$ cat config.mk
export PLATFORM = ihp-sg13g2
export DESIGN_NAME = wb_port_arbiter
export DESIGN_NICKNAME = d
export VERILOG_FILES = /design/src/rtl/wb_port_arbiter.sv
export SDC_FILE = /design/constraint.sdc
export NUM_CORES = 1
export LEC_CHECK = 0
export BUFFER_PORTS_ARGS = -buffer_cell sg13g2_buf_2
export CORE_MARGIN = 24
export CORE_UTILIZATION = 57
export CTS_CLUSTER_DIAMETER = 200
export DETAILED_ROUTE_END_ITERATION = 8
export PLACE_DENSITY = 0.89
export SETUP_SLACK_MARGIN = 0.2
export SYNTH_ARGS = -nofsm -noshare
export SYNTH_HDL_FRONTEND = slang
export SYNTH_SLANG_ARGS = --single-unit
export TNS_END_PERCENT = 50
$ cat constraint.sdc
create_clock -name clk -period 10.2 [get_ports clk]
set_input_delay 2.04 -clock clk [delete_from_list [all_inputs] [get_ports clk]]
set_output_delay 2.04 -clock clk [all_outputs]
set_load 0.05 [all_outputs]
$ cat src/rtl/wb_port_arbiter.sv
// wb_port_arbiter: shares the two writeback ports among NUM_REQ execution
// units (ALU0, ALU1, MUL/DIV, LSU). Each cycle the oldest valid result, by
// scoreboard age, goes to port 0 and the next oldest goes to port 1. A
// requester refused STARVE_LIMIT times is forced onto port 0. The granted
// results are registered into the port slots.
// Optional macro WB_ARB_PERF_CNT_EN adds the conflict/starvation counters.
`ifndef SCOREBOARD_SIZE_WIDTH
`define SCOREBOARD_SIZE_WIDTH 4
`endif

module wb_port_arbiter #(
  parameter int NUM_REQ      = 4,
  parameter int SID_W        = `SCOREBOARD_SIZE_WIDTH + 1,
  parameter int STARVE_LIMIT = 7
) (
  input  logic                     clk,
  input  logic                     rst_n,
  input  logic [NUM_REQ-1:0]       req_valid_i,
  input  logic [5*NUM_REQ-1:0]     req_rd_i,
  input  logic [64*NUM_REQ-1:0]    req_value_i,
  input  logic [SID_W*NUM_REQ-1:0] req_sid_i,
  input  logic [NUM_REQ-1:0]       req_redirect_i,
  input  logic [64*NUM_REQ-1:0]    req_redirect_pc_i,
  output logic [NUM_REQ-1:0]       req_ready_o,
  input  logic                     stall_i,
  input  logic                     flush_i,
  output logic                     port0_valid_o,
  output logic [4:0]               port0_rd_o,
  output logic [63:0]              port0_value_o,
  output logic [SID_W-1:0]         port0_sid_o,
  output logic                     port0_redirect_o,
  output logic [63:0]              port0_redirect_pc_o,
  output logic                     port1_valid_o,
  output logic [4:0]               port1_rd_o,
  output logic [63:0]              port1_value_o,
  output logic [SID_W-1:0]         port1_sid_o,
  output logic                     port1_redirect_o,
  output logic [63:0]              port1_redirect_pc_o
`ifdef WB_ARB_PERF_CNT_EN
  ,
  output logic [31:0]              perf_conflict_cnt_o,
  output logic [31:0]              perf_starve_cnt_o
`endif
);

  localparam int IDX_W = (NUM_REQ > 1) ? $clog2(NUM_REQ) : 1;
  localparam int CNT_W = $clog2(STARVE_LIMIT + 1);
  localparam logic [CNT_W-1:0] STARVE_CNT = CNT_W'(STARVE_LIMIT);

  // Handshake: a result transfers in the cycle where req_valid_i[k] and
  // req_ready_o[k] are both high; the requester holds every field stable while
  // valid and not ready. Ready depends combinationally on this cycle's inputs.

  logic [4:0]       rd_a    [NUM_REQ];
  logic [63:0]      value_a [NUM_REQ];
  logic [SID_W-1:0] sid_a   [NUM_REQ];
  logic [63:0]      pc_a    [NUM_REQ];
  logic [CNT_W-1:0] wait_cnt [NUM_REQ];

  for (genvar g = 0; g < NUM_REQ; g++) begin : g_unpack
    assign rd_a[g]    = req_rd_i[g*5 +: 5];
    assign value_a[g] = req_value_i[g*64 +: 64];
    assign sid_a[g]   = req_sid_i[g*SID_W +: SID_W];
    assign pc_a[g]    = req_redirect_pc_i[g*64 +: 64];
  end

  // a is older than b; the MSB is the wrap bit, so differing wraps invert the order
  function automatic logic older(input logic [SID_W-1:0] a, input logic [SID_W-1:0] b);
    if (a[SID_W-1] == b[SID_W-1]) return a[SID_W-2:0] < b[SID_W-2:0];
    else return a[SID_W-2:0] > b[SID_W-2:0];
  endfunction

  logic             go;
  logic             old_found, starve_found, p0_found, p1_found;
  logic [IDX_W-1:0] old_idx, starve_idx, p0_idx, p1_idx;
  logic [NUM_REQ-1:0] grant;

  // Port selection: starvation override or oldest for port 0, next oldest for port 1
  always_comb begin
    go           = !stall_i && !flush_i;
    old_found    = 1'b0;
    old_idx      = '0;
    starve_found = 1'b0;
    starve_idx   = '0;
    p1_found     = 1'b0;
    p1_idx       = '0;
    grant        = '0;
    for (int k = 0; k < NUM_REQ; k++) begin
      if (req_valid_i[k] && (!old_found || older(sid_a[k], sid_a[old_idx]))) begin
        old_found = 1'b1;
        old_idx   = IDX_W'(k);
      end
      if (!starve_found && req_valid_i[k] && wait_cnt[k] == STARVE_CNT) begin
        starve_found = 1'b1;
        starve_idx   = IDX_W'(k);
      end
    end
    p0_found = starve_found || old_found;
    p0_idx   = starve_found ? starve_idx : old_idx;
    for (int k = 0; k < NUM_REQ; k++) begin
      if (req_valid_i[k] && IDX_W'(k) != p0_idx &&
          (!p1_found || older(sid_a[k], sid_a[p1_idx]))) begin
        p1_found = 1'b1;
        p1_idx   = IDX_W'(k);
      end
    end
    // a redirecting port 0 result kills every younger result, so port 1 stays empty
    if (!p0_found || req_redirect_i[p0_idx]) p1_found = 1'b0;
    if (go && p0_found) grant[p0_idx] = 1'b1;
    if (go && p1_found) grant[p1_idx] = 1'b1;
  end

  assign req_ready_o = rst_n ? grant : '0;

  // Output slots: flush drops valid/redirect, stall holds, else load the grants
  always_ff @(posedge clk or negedge rst_n) begin
    if (!rst_n) begin
      port0_valid_o <= 1'b0; port0_rd_o <= '0; port0_value_o <= '0;
      port0_sid_o <= '0; port0_redirect_o <= 1'b0; port0_redirect_pc_o <= '0;
      port1_valid_o <= 1'b0; port1_rd_o <= '0; port1_value_o <= '0;
      port1_sid_o <= '0; port1_redirect_o <= 1'b0; port1_redirect_pc_o <= '0;
    end else if (flush_i) begin
      port0_valid_o <= 1'b0; port0_redirect_o <= 1'b0;
      port1_valid_o <= 1'b0; port1_redirect_o <= 1'b0;
    end else if (!stall_i) begin
      port0_valid_o <= p0_found;
      port0_redirect_o <= p0_found && req_redirect_i[p0_idx];
      if (p0_found) begin
        port0_rd_o <= rd_a[p0_idx]; port0_value_o <= value_a[p0_idx];
        port0_sid_o <= sid_a[p0_idx]; port0_redirect_pc_o <= pc_a[p0_idx];
      end
      port1_valid_o <= p1_found;
      port1_redirect_o <= p1_found && req_redirect_i[p1_idx];
      if (p1_found) begin
        port1_rd_o <= rd_a[p1_idx]; port1_value_o <= value_a[p1_idx];
        port1_sid_o <= sid_a[p1_idx]; port1_redirect_pc_o <= pc_a[p1_idx];
      end
    end
  end

  // Wait counters: count refused cycles of a valid requester, saturating
  always_ff @(posedge clk or negedge rst_n) begin
    if (!rst_n) begin
      for (int k = 0; k < NUM_REQ; k++) wait_cnt[k] <= '0;
    end else begin
      for (int k = 0; k < NUM_REQ; k++) begin
        if (flush_i || !req_valid_i[k]) wait_cnt[k] <= '0;
        else if (stall_i) wait_cnt[k] <= wait_cnt[k];
        else if (grant[k]) wait_cnt[k] <= '0;
        else if (wait_cnt[k] != STARVE_CNT) wait_cnt[k] <= wait_cnt[k] + 1'b1;
      end
    end
  end

`ifdef WB_ARB_PERF_CNT_EN
  // Performance counters: free-running, wrap, unaffected by flush
  always_ff @(posedge clk or negedge rst_n) begin
    if (!rst_n) begin
      perf_conflict_cnt_o <= '0;
      perf_starve_cnt_o   <= '0;
    end else begin
      if (go && $countones(req_valid_i) >= 3) perf_conflict_cnt_o <= perf_conflict_cnt_o + 1'b1;
      if (go && starve_found) perf_starve_cnt_o <= perf_starve_cnt_o + 1'b1;
    end
  end
`endif

endmodule

==> impl_metrics.tcl, run 1 <==
set metrics [dict create \
    cp.arrival_ns 7.71 \
    cts_root_buffer "buf_8" \
    synth_seq_cells 292 \
    clock-sinks 292 \
    antenna_left 0 \
    grt_antenna_before_repair 0 \
    yosysTopAreaCellShare 0.367 \
    ys_warn_count 1 \
    max_freq_ghz 0.103 \
    syn_to_final_growth_pct 24.7 \
    fanout_violations 0 \
    die_area_um2 95700 \
    seq_power_share 0.363 \
    p_int_w 0.00414 \
    hp-start "port0_sid_o[0]" \
    postPlaceCellArea_um2 46500 \
    critPathLaunchType "input pin" \
    drtIter0Drc 3075 \
    firstDrtPassIters 7 \
    end_kind "output pin" \
    p_per_area_nw_per_um2 139 \
    hold_buffers 0 \
    rsz0062_at_grt "false" \
    fp.dieH_um 309 \
    gp_congestion 0.710 \
    status "completed" \
    regToRegStartpoint "wait_cnt[4]" \
    insertion_delay_ns 0.31 \
    drive_above_1_share 0.305 \
    synth_top_cell_by_area "dfrbpq_1" \
    nNetsFinal 3557 \
    cp_slowest_stage_delay_ns 0.38 \
    core-area_um2 67100 \
    synthCells 2030 \
    r2r_end "port1_value_o[44]" \
    synth_fp_nets 2594 \
    whs_path_depth 2 \
    slowest_stage "a221oi_1" \
    r2r_slack_ns 5.36 \
    ios 848 \
    grt_pass1_vias 22500 \
    max-cap-violations 0 \
    dp_hpwl_um 123000 \
    seq_area_frac_synth 0.367 \
    clock_power_share 0.148 \
    tns_ns 0 \
    cts_tree "done" \
    min_to "port0_sid_o[0]" \
    fin_crit_ns 9.75 \
    power_switching_w 0.00260 \
    htreeDepth 3 \
    p_comb_frac 0.489 \
    grtUsageTotal 0.194 \
    num_rows 68 \
    skew_ns 0.0106 \
    grt_max_degree 9 \
    hold_violations 0 \
    crit_required_ns 8.16 \
    cts.path.max_buffers 3 \
    drc 0 \
    hold_path_class "reg2reg" \
    synth_area_leaders "dfrbpq_1, mux2_1, mux4_1" \
    crit_type "in2out" \
    crit_top_cell "a221oi_1" \
    synth_area_um2 38900 \
    r2r.worst_path.cells 24 \
    p_leak_nw 1610 \
    synth_cell_type_count 38 \
    n_antenna_cell 0 \
    period_share 0.956 \
    clkTransAtPathRegs_ns 0.03 \
    critPathMaxFanout 8 \
    vias 24200 \
    die_w_um 309 \
    worstMarginPinSlew_ns 0.742 \
    setup_viol 0 \
    wl_um 151000 \
    grt_pass1_wl_um 205000 \
    design_area_um2 48500 \
    wl_per_cell_um 50.3 \
    viasPerCell 8.08 \
    slew_headroom 0.704 \
    tapCellCount 0 \
    initial_core_util 0.580 \
    numCtsBuffers 46 \
    drv_slew 0 \
    syn_avg_cell_area_um2 19.2 \
    p_sw_frac 0.386 \
    port_buffers 847 \
    grt-ovfl-total 0 \
    vdd_drop_max_mv 1.64 \
]
-- power by group through the flow --
stage	combinational (W)	clock [W]	sequential, W
floorplan	0.00149	0	0.00316
global placement	0.00312	0	0.00241
detailed placement	0.00320	0	0.00243
CTS	0.00324	0.000989	0.00243
global route	0.00341	0.00103	0.00247
finish	0.00330	0.000997	0.00245
-- metrics by stage --
stage / hold WS [ns] / utilization / total power (W) / instances / setup WS [ns]
floorplan: 0.268 / - / 0.00465 / 2030 / 1.67
global placement: 0.275 / 0.692 / 0.00553 / 2941 / 0.860
global route: 0.305 / 0.723 / 0.00691 / 2995 / 0.139
CTS: 0.291 / 0.723 / 0.00666 / 2991 / 0.431
detailed placement: 0.284 / 0.692 / 0.00563 / 2941 / 0.452
finish: 0.292 / 0.723 / 0.00674 / 2995 / 0.449
-- worst max-delay path by stage --
stage	start	end	cells after the start
detailed placement	req_sid_i[6]	req_ready_o[1]	29
CTS	req_sid_i[6]	req_ready_o[1]	29
floorplan	req_sid_i[7]	req_ready_o[1]	39
finish	req_sid_i[6]	req_ready_o[1]	30
global route	req_sid_i[3]	req_ready_o[1]	30
global placement	req_sid_i[1]	req_ready_o[1]	29
-- cell usage after synthesis (all sizes together) --
library cell	count
a21o	94
a21oi	41
a221oi	97
a22oi	11
and2	9
and3	8
and4	3
buf	239
dfrbpq	292
inv	108
mux2	377
mux4	139
nand2	52
nand2b	19
nand3	23
nand3b	90
nand4	14
nor2	49
nor2b	9
nor3	22
nor4	19
o21ai	201
or2	10
or3	81
or4	7
xnor2	12
xor2	4
-- kinds of logic (layout without fill, tap and decap cells) --
group,Yosys count,after routing,share of synthesized area
muxes,516,516,0.312
and+or+nand+nor,415,415,0.113
xor gates and xnor gates,16,16,0.00597
buffers and inverters,347,1312,0.0755
AOI/OAI and AO/OA,444,444,0.126
DFF,292,292,0.367
-- cell type report --
type / instances / area [µm²]
Clock buffer: 49 / 2030
Clock inverter: 1 / 10.9
Fill cell: 2629 / 18600
Timing Repair Buffer: 1154 / 9920
Multi-Input combinational cell: 1391 / 21700
Sequential cell: 292 / 14300
Inverter: 108 / 590
-- cell usage in the layout, fill, tap and decap left out, types with 23 or more instances in the layout --
cell,instances
buf_2,850
mux2_1,377
buf_1,304
dfrbpq_1,292
o21ai_1,201
mux4_1,139
inv_1,107
a221oi_1,97
a21o_1,94
nand3b_1,90
or3_1,81
nand2_1,49
nor2_1,48
a21oi_1,40
buf_16,40
nand3_1,23
-- metal layers --
| metal | routed length, µm | vias to the layer above | global-route usage |
|---|---|---|---|
| Metal5 | 1270 | - | 0.00188 |
| Metal4 | 21700 | 145 | 0.0576 |
| Metal3 | 61700 | 2460 | 0.284 |
| Metal2 | 65900 | 11700 | 0.459 |
| Metal1 | - | 9938 | - |
-- worst max-delay path: cells and delay by family --
kind                      cells  cell delay, ns
muxes                         3            0.55
xor gates and xnor gates      1            0.17
AOI/OAI and AO/OA            10            2.27
buffers and inverters         5            0.66
and+or+nand+nor              11            2.00
-- registers in the layout, summed over array words and instances, names as in the netlist --
name,count
port0_value_o,64
wait_cnt,12
port1_rd_o,5
port0_redirect_o,1
port1_redirect_o,1
port0_rd_o,5
port1_valid_o,1
port1_redirect_pc_o,64
port0_redirect_pc_o,64
port0_sid_o,5
port1_sid_o,5
port0_valid_o,1
port1_value_o,64
-- repair_timing --
item / in CTS / in global routing
setup buffers: 0 / 4
setup endpoints to repair: 0 / 4
resized for setup: 0 / 2
No activity file was read; power rests on OpenSTA's default activity.
==> run 2: changes to the inputs <==
PLACE_DENSITY = 0.86   (was 0.89)
==> run 2 against run 1 <==
Net effect: hold slack gained 0.010 ns; count of clock-buffer cells in the layout is the same; core utilization grew 0.087 points; flip-flop and latch count is the same; clock skew grew 0.0046 ns; combinational power shrank 2%; via count shrank 3.2%; critical path depth shrank 1; final cell count grew 0.27%; sequential share of layout area is essentially flat; design area grew 0.12%; critical path type unchanged.
==> impl_metrics.tcl, run 2 (synthesis gave the netlist of run 1 again) <==
set metrics [dict create \
    status "completed" \
    clock-sinks 292 \
    vias 23400 \
    whs_path_depth 2 \
    cp_slowest_stage_delay_ns 0.30 \
    layout_common_cells "buf_2, mux2_1, buf_1" \
    cts.path.max_buffers 3 \
    clkTransAtPathRegs_ns 0.03 \
    r2r_slack_ns 5.44 \
    gp_congestion 0.727 \
    ios 848 \
    drive_above_1_share 0.303 \
    regToRegStartpoint "wait_cnt[4]" \
    grtUsageTotal 0.189 \
    grt_pass1_wl_um 199000 \
    r2r_end "port1_value_o[35]" \
    initial_core_util 0.580 \
    port_buffers 847 \
    tapCellCount 0 \
    crit_required_ns 8.16 \
    crit_type "in2out" \
    multi_input_area_um2 21700 \
    hold_ws_ns 0.302 \
    setup_viol 0 \
    drv_slew 0 \
    vdd_drop_max_mv 2.58 \
    fin_crit_ns 9.48 \
    p_leak_nw 1580 \
    wl_um 146000 \
    wl_per_cell_um 48.5 \
    die_w_um 309 \
    drtIter0Drc 3141 \
    min_to "wait_cnt[5]" \
    die_area_um2 95700 \
    cts_root_buffer "buf_8" \
    n_antenna_cell 0 \
    period_share 0.930 \
    p_per_area_nw_per_um2 138 \
    dp_hpwl_um 123000 \
    numCtsBuffers 46 \
    nFillCells 2732 \
    slowest_stage "nor4_2" \
    tns_ns 0 \
    hp-start "wait_cnt[5]" \
    critPathMaxFanout 8 \
    hold_violations 0 \
    cp.arrival_ns 7.44 \
    mostFrequentLayoutCell "buf_2" \
    grt_max_degree 9 \
    fp.dieH_um 309 \
    viasPerCell 7.80 \
    hold_buffers 0 \
    max_freq_ghz 0.105 \
    crit_start "req_sid_i[6]" \
    rsz0062_at_grt "false" \
    htreeDepth 3 \
    nNetsFinal 3565 \
    cts_tree "done" \
    fanout_violations 0 \
    grt-ovfl-total 0 \
    regArea_um2 14300 \
    slew_headroom 0.736 \
    firstDrtPassIters 5 \
    critPathLaunchType "input pin" \
    core-area_um2 67100 \
    grt_antenna_before_repair 0 \
    worstMarginPinSlew_ns 0.661 \
    antenna_left 0 \
    grt_pass1_vias 22100 \
    r2r.worst_path.cells 29 \
    num_rows 68 \
    insertion_delay_ns 0.32 \
    skew_ns 0.0152 \
    end_kind "output pin" \
    hold_path_class "reg2reg" \
    drc 0 \
    max-cap-violations 0 \
    syn_to_final_growth_pct 24.9 \
]
-- run 2: cell types whose count changed in the layout (fill, tap and decap cells not counted) --
cell      before  now
buf_1        304  312
buf_4          0    1
nand2b_2       1    0
buf_2        850  849
nand2b_1      18   19
-- run 2: what timing repair did --
item / in CTS / in global routing
setup buffers: 0 / 11
setup endpoints to repair: 0 / 4
gates resized for setup: 0 / 1
-- run 2: worst max path at each step --
stage | slack (ns) | end
after floorplan | 1.67 | req_ready_o[1]
after global placement | 0.58 | req_ready_o[1]
after detailed placement | 0.29 | req_ready_o[1]
after CTS | 0.28 | req_ready_o[1]
after global routing | 0.25 | req_ready_o[1]
final | 0.72 | req_ready_o[1]
-- run 2: critical path: cells and delay by family --
family,cells,cell delay (ns)
AOI/OAI and AO/OA,7,1.44
buffers and inverters,4,0.68
and+or+nand+nor,17,2.97
muxes,1,0.27
-- run 2: layout make-up --
| class | instances | share of cell area |
|---|---|---|
| flip-flops and latches | 292 | 0.294 |
| multi-input cells | 1391 | 0.446 |
| clock buffers | 49 | 0.0417 |
| repair buffers | 1162 | 0.205 |
| inverters | 108 | 0.0121 |
| clock inverters | 1 | 0.000224 |
-- run 2: report_power, final --
part | internal, W | switching (W)
sequential | 0.00222 | 0.000227
combinational | 0.00129 | 0.00197
clock | 0.000634 | 0.000358
total | 0.00414 | 0.00255
-- run 2: routing by layer --
layer	global-route usage	routed length [µm]	vias up
Metal5	0.00141	588	-
Metal4	0.0435	18800	59
Metal1	-	-	9953
Metal3	0.279	60700	2047
Metal2	0.454	65600	11400
-- run 2: stage by stage --
stage	std cells	total power [W]	instance area [µm²]	utilization	worst slack, ns
floorplan	2030	0.00465	38900	-	1.67
global placement	2942	0.00554	46500	0.692	0.584
detailed placement	2942	0.00562	46500	0.692	0.291
CTS	2992	0.00663	48500	0.723	0.277
global route	3003	0.00689	48600	0.724	0.247
finish	3003	0.00669	48600	0.724	0.718
==> run 3: changes to the inputs <==
BUFFER_PORTS_ARGS = unset   (was -buffer_cell sg13g2_buf_2)
CORE_MARGIN = 20   (was 24)
CORE_UTILIZATION = 60   (was 57)
DONT_BUFFER_PORTS = 1   (was unset)
PLACE_DENSITY = 0.75   (was 0.86)
==> run 3 against run 2 <==
Net effect: combinational power fell by 46%; sequential power rose by 39%; critical endpoint is now req_ready_o[0]; non-clock buffer count fell by 919; setup slack got worse by 0.13 ns; critical path depth fell by 2; largest power group is now registers; clock power fell by 0.7%; hold slack improved by 0.0044 ns; count of clock-buffer cells in the layout did not move; design area fell by 17%; final cell count fell by 31%.
==> impl_metrics.tcl, run 3 (synthesis gave the netlist of run 1 again) <==
set metrics [dict create \
    wl_metal2_um 54700 \
    n_antenna_cell 0 \
    p_sw_frac 0.374 \
    crit_type "in2out" \
    grt_max_degree 295 \
    route.metal3.wl_um 53100 \
    max-cap-violations 0 \
    seq_power_share 0.553 \
    syn_to_final_growth_pct 3.91 \
    insertion_delay_ns 0.33 \
    power_switching_w 0.00229 \
    drtIter0Drc 1938 \
    clkTransAtPathRegs_ns 0.02 \
    layout_common_cells "mux2_1, dfrbpq_1, buf_1" \
    vias 18700 \
    fanout_violations 0 \
    cts_tree "done" \
    grt_pass1_wl_um 159000 \
    max_freq_ghz 0.104 \
    p_int_w 0.00383 \
    numCtsBuffers 46 \
    clock_power_share 0.161 \
    critPathLaunchType "input pin" \
    hold_buffers 0 \
    worstMarginPinSlew_ns 0.628 \
    critPathMaxFanout 10 \
    p_per_area_nw_per_um2 151 \
    vdd_drop_max_mv 2.67 \
    grt-ovfl-total 0 \
    cts_root_buffer "buf_8" \
    fin_crit_ns 9.61 \
    num_rows 66 \
    grtUsageTotal 0.165 \
    postPlaceCellArea_um2 38400 \
    cp.arrival_ns 7.57 \
    wl_per_cell_um 55.9 \
    die_w_um 295 \
    hold_path_class "reg2reg" \
    firstDrtPassIters 5 \
    nNetsFinal 2646 \
    design_area_um2 40400 \
    clock-sinks 292 \
    period_share 0.942 \
    tapCellCount 0 \
    p_leak_nw 1740 \
    mostFrequentLayoutCell "mux2_1" \
    drv_slew 0 \
    cts.path.max_buffers 3 \
    port_buffers 0 \
    slew_headroom 0.749 \
    crit_required_ns 8.16 \
    drc 0 \
    wl_um 116000 \
    fp.dieH_um 295 \
    hold_violations 0 \
    setup_viol 0 \
    wl_metal4_um 8440 \
    skew_ns 0.0143 \
    gp_congestion 0.667 \
    dp_hpwl_um 96600 \
    end_kind "output pin" \
    p_comb_frac 0.286 \
    grt_pass1_vias 17600 \
    viasPerCell 8.96 \
    core-area_um2 63500 \
    tns_ns 0 \
    htreeDepth 3 \
    antenna_left 0 \
    die_area_um2 86900 \
    status "completed" \
    ios 848 \
    drive_above_1_share 0.0312 \
    initial_core_util 0.613 \
    rsz0062_at_grt "false" \
    grt_antenna_before_repair 0 \
]
[run 3: cell count changes in the layout (fill, tap and decap cells not counted), sizes merged]
cell | previous run | this run
buf | 1211 | 292
[run 3: layout make-up]
class / count / area (µm²)
Multi-Input combinational cell: 1391 / 21700
Clock inverter: 1 / 10.9
Timing Repair Buffer: 243 / 1820
Sequential cell: 292 / 14300
Inverter: 108 / 590
Fill cell: 2898 / 23000
Clock buffer: 49 / 2030
[run 3: power by group through the flow]
stage	logic [W]	registers [W]	clock network [W]
6_report	0.00175	0.00338	0.000986
5_1_grt	0.00185	0.00342	0.00102
4_1_cts	0.00171	0.00339	0.000982
3_5_place_dp	0.00170	0.00340	0
3_3_place_gp	0.00166	0.00340	0
2_1_floorplan	0.00149	0.00316	0
[run 3: worst max-delay path, cell delays in order]
cell      delay (ns)
nor2b_1         0.06
a221oi_1        0.22
or4_1           0.16
nand4_1         0.33
a221oi_1        0.33
xnor2_1         0.23
or3_1           0.15
nand4_1         0.29
nand2_2         0.14
mux2_1          0.20
a221oi_1        0.15
a221oi_1        0.22
o21ai_1         0.32
nand2b_1        0.31
nand2_2         0.19
mux2_1          0.27
a221oi_1        0.25
a21o_1          0.17
mux2_1          0.11
buf_1           0.16
a21oi_1         0.14
or3_1           0.19
a221oi_1        0.34
buf_1           0.24
nand3b_1        0.13
a21oi_1         0.12
buf_8           0.12
[run 3: metrics by stage]
stage                     hold slack [ns]  cells  setup slack [ns]   util  power (W)
after floorplan                     0.268   2030              1.67      -    0.00465
after global placement              0.283   2032             0.887  0.605    0.00505
after detailed placement            0.299   2032             0.629  0.605    0.00510
after CTS                           0.307   2082             0.568  0.637    0.00609
after global routing                0.325   2084             0.222  0.637    0.00629
final                               0.307   2084             0.589  0.637    0.00612
[run 3: routing by layer]
metal / share of wire / track usage / vias up
Metal1: - / - / 8100
Metal2: 0.47 / 0.392 / 9334
Metal3: 0.46 / 0.267 / 1207
Metal4: 0.073 / 0.0142 / 29
Metal5: 0.0019 / 0 / -
[run 3: path summary, 6_finish.rpt]
| path | start | to | slack (ns) | depth (start not counted) |
|---|---|---|---|---|
| hold / removal | wait_cnt[2] | wait_cnt[2] | 0.31 | 2 |
| setup / recovery | req_sid_i[6] | req_ready_o[0] | 0.59 | 27 |
| max in group asynchronous | rst_n | port1_redirect_pc_o[30] | 8.06 | 0 |
| min in group asynchronous | rst_n | port1_value_o[15] | 1.84 | 0 |
| hold reg to reg | wait_cnt[2] | wait_cnt[2] | 0.31 | 2 |
| setup reg to reg | wait_cnt[4] | port1_value_o[52] | 5.43 | 23 |
[run 3: timing repair]
item,4_1_cts,5_1_grt
setup buffers,0,2
setup endpoints to repair,0,3
resized for setup,0,1
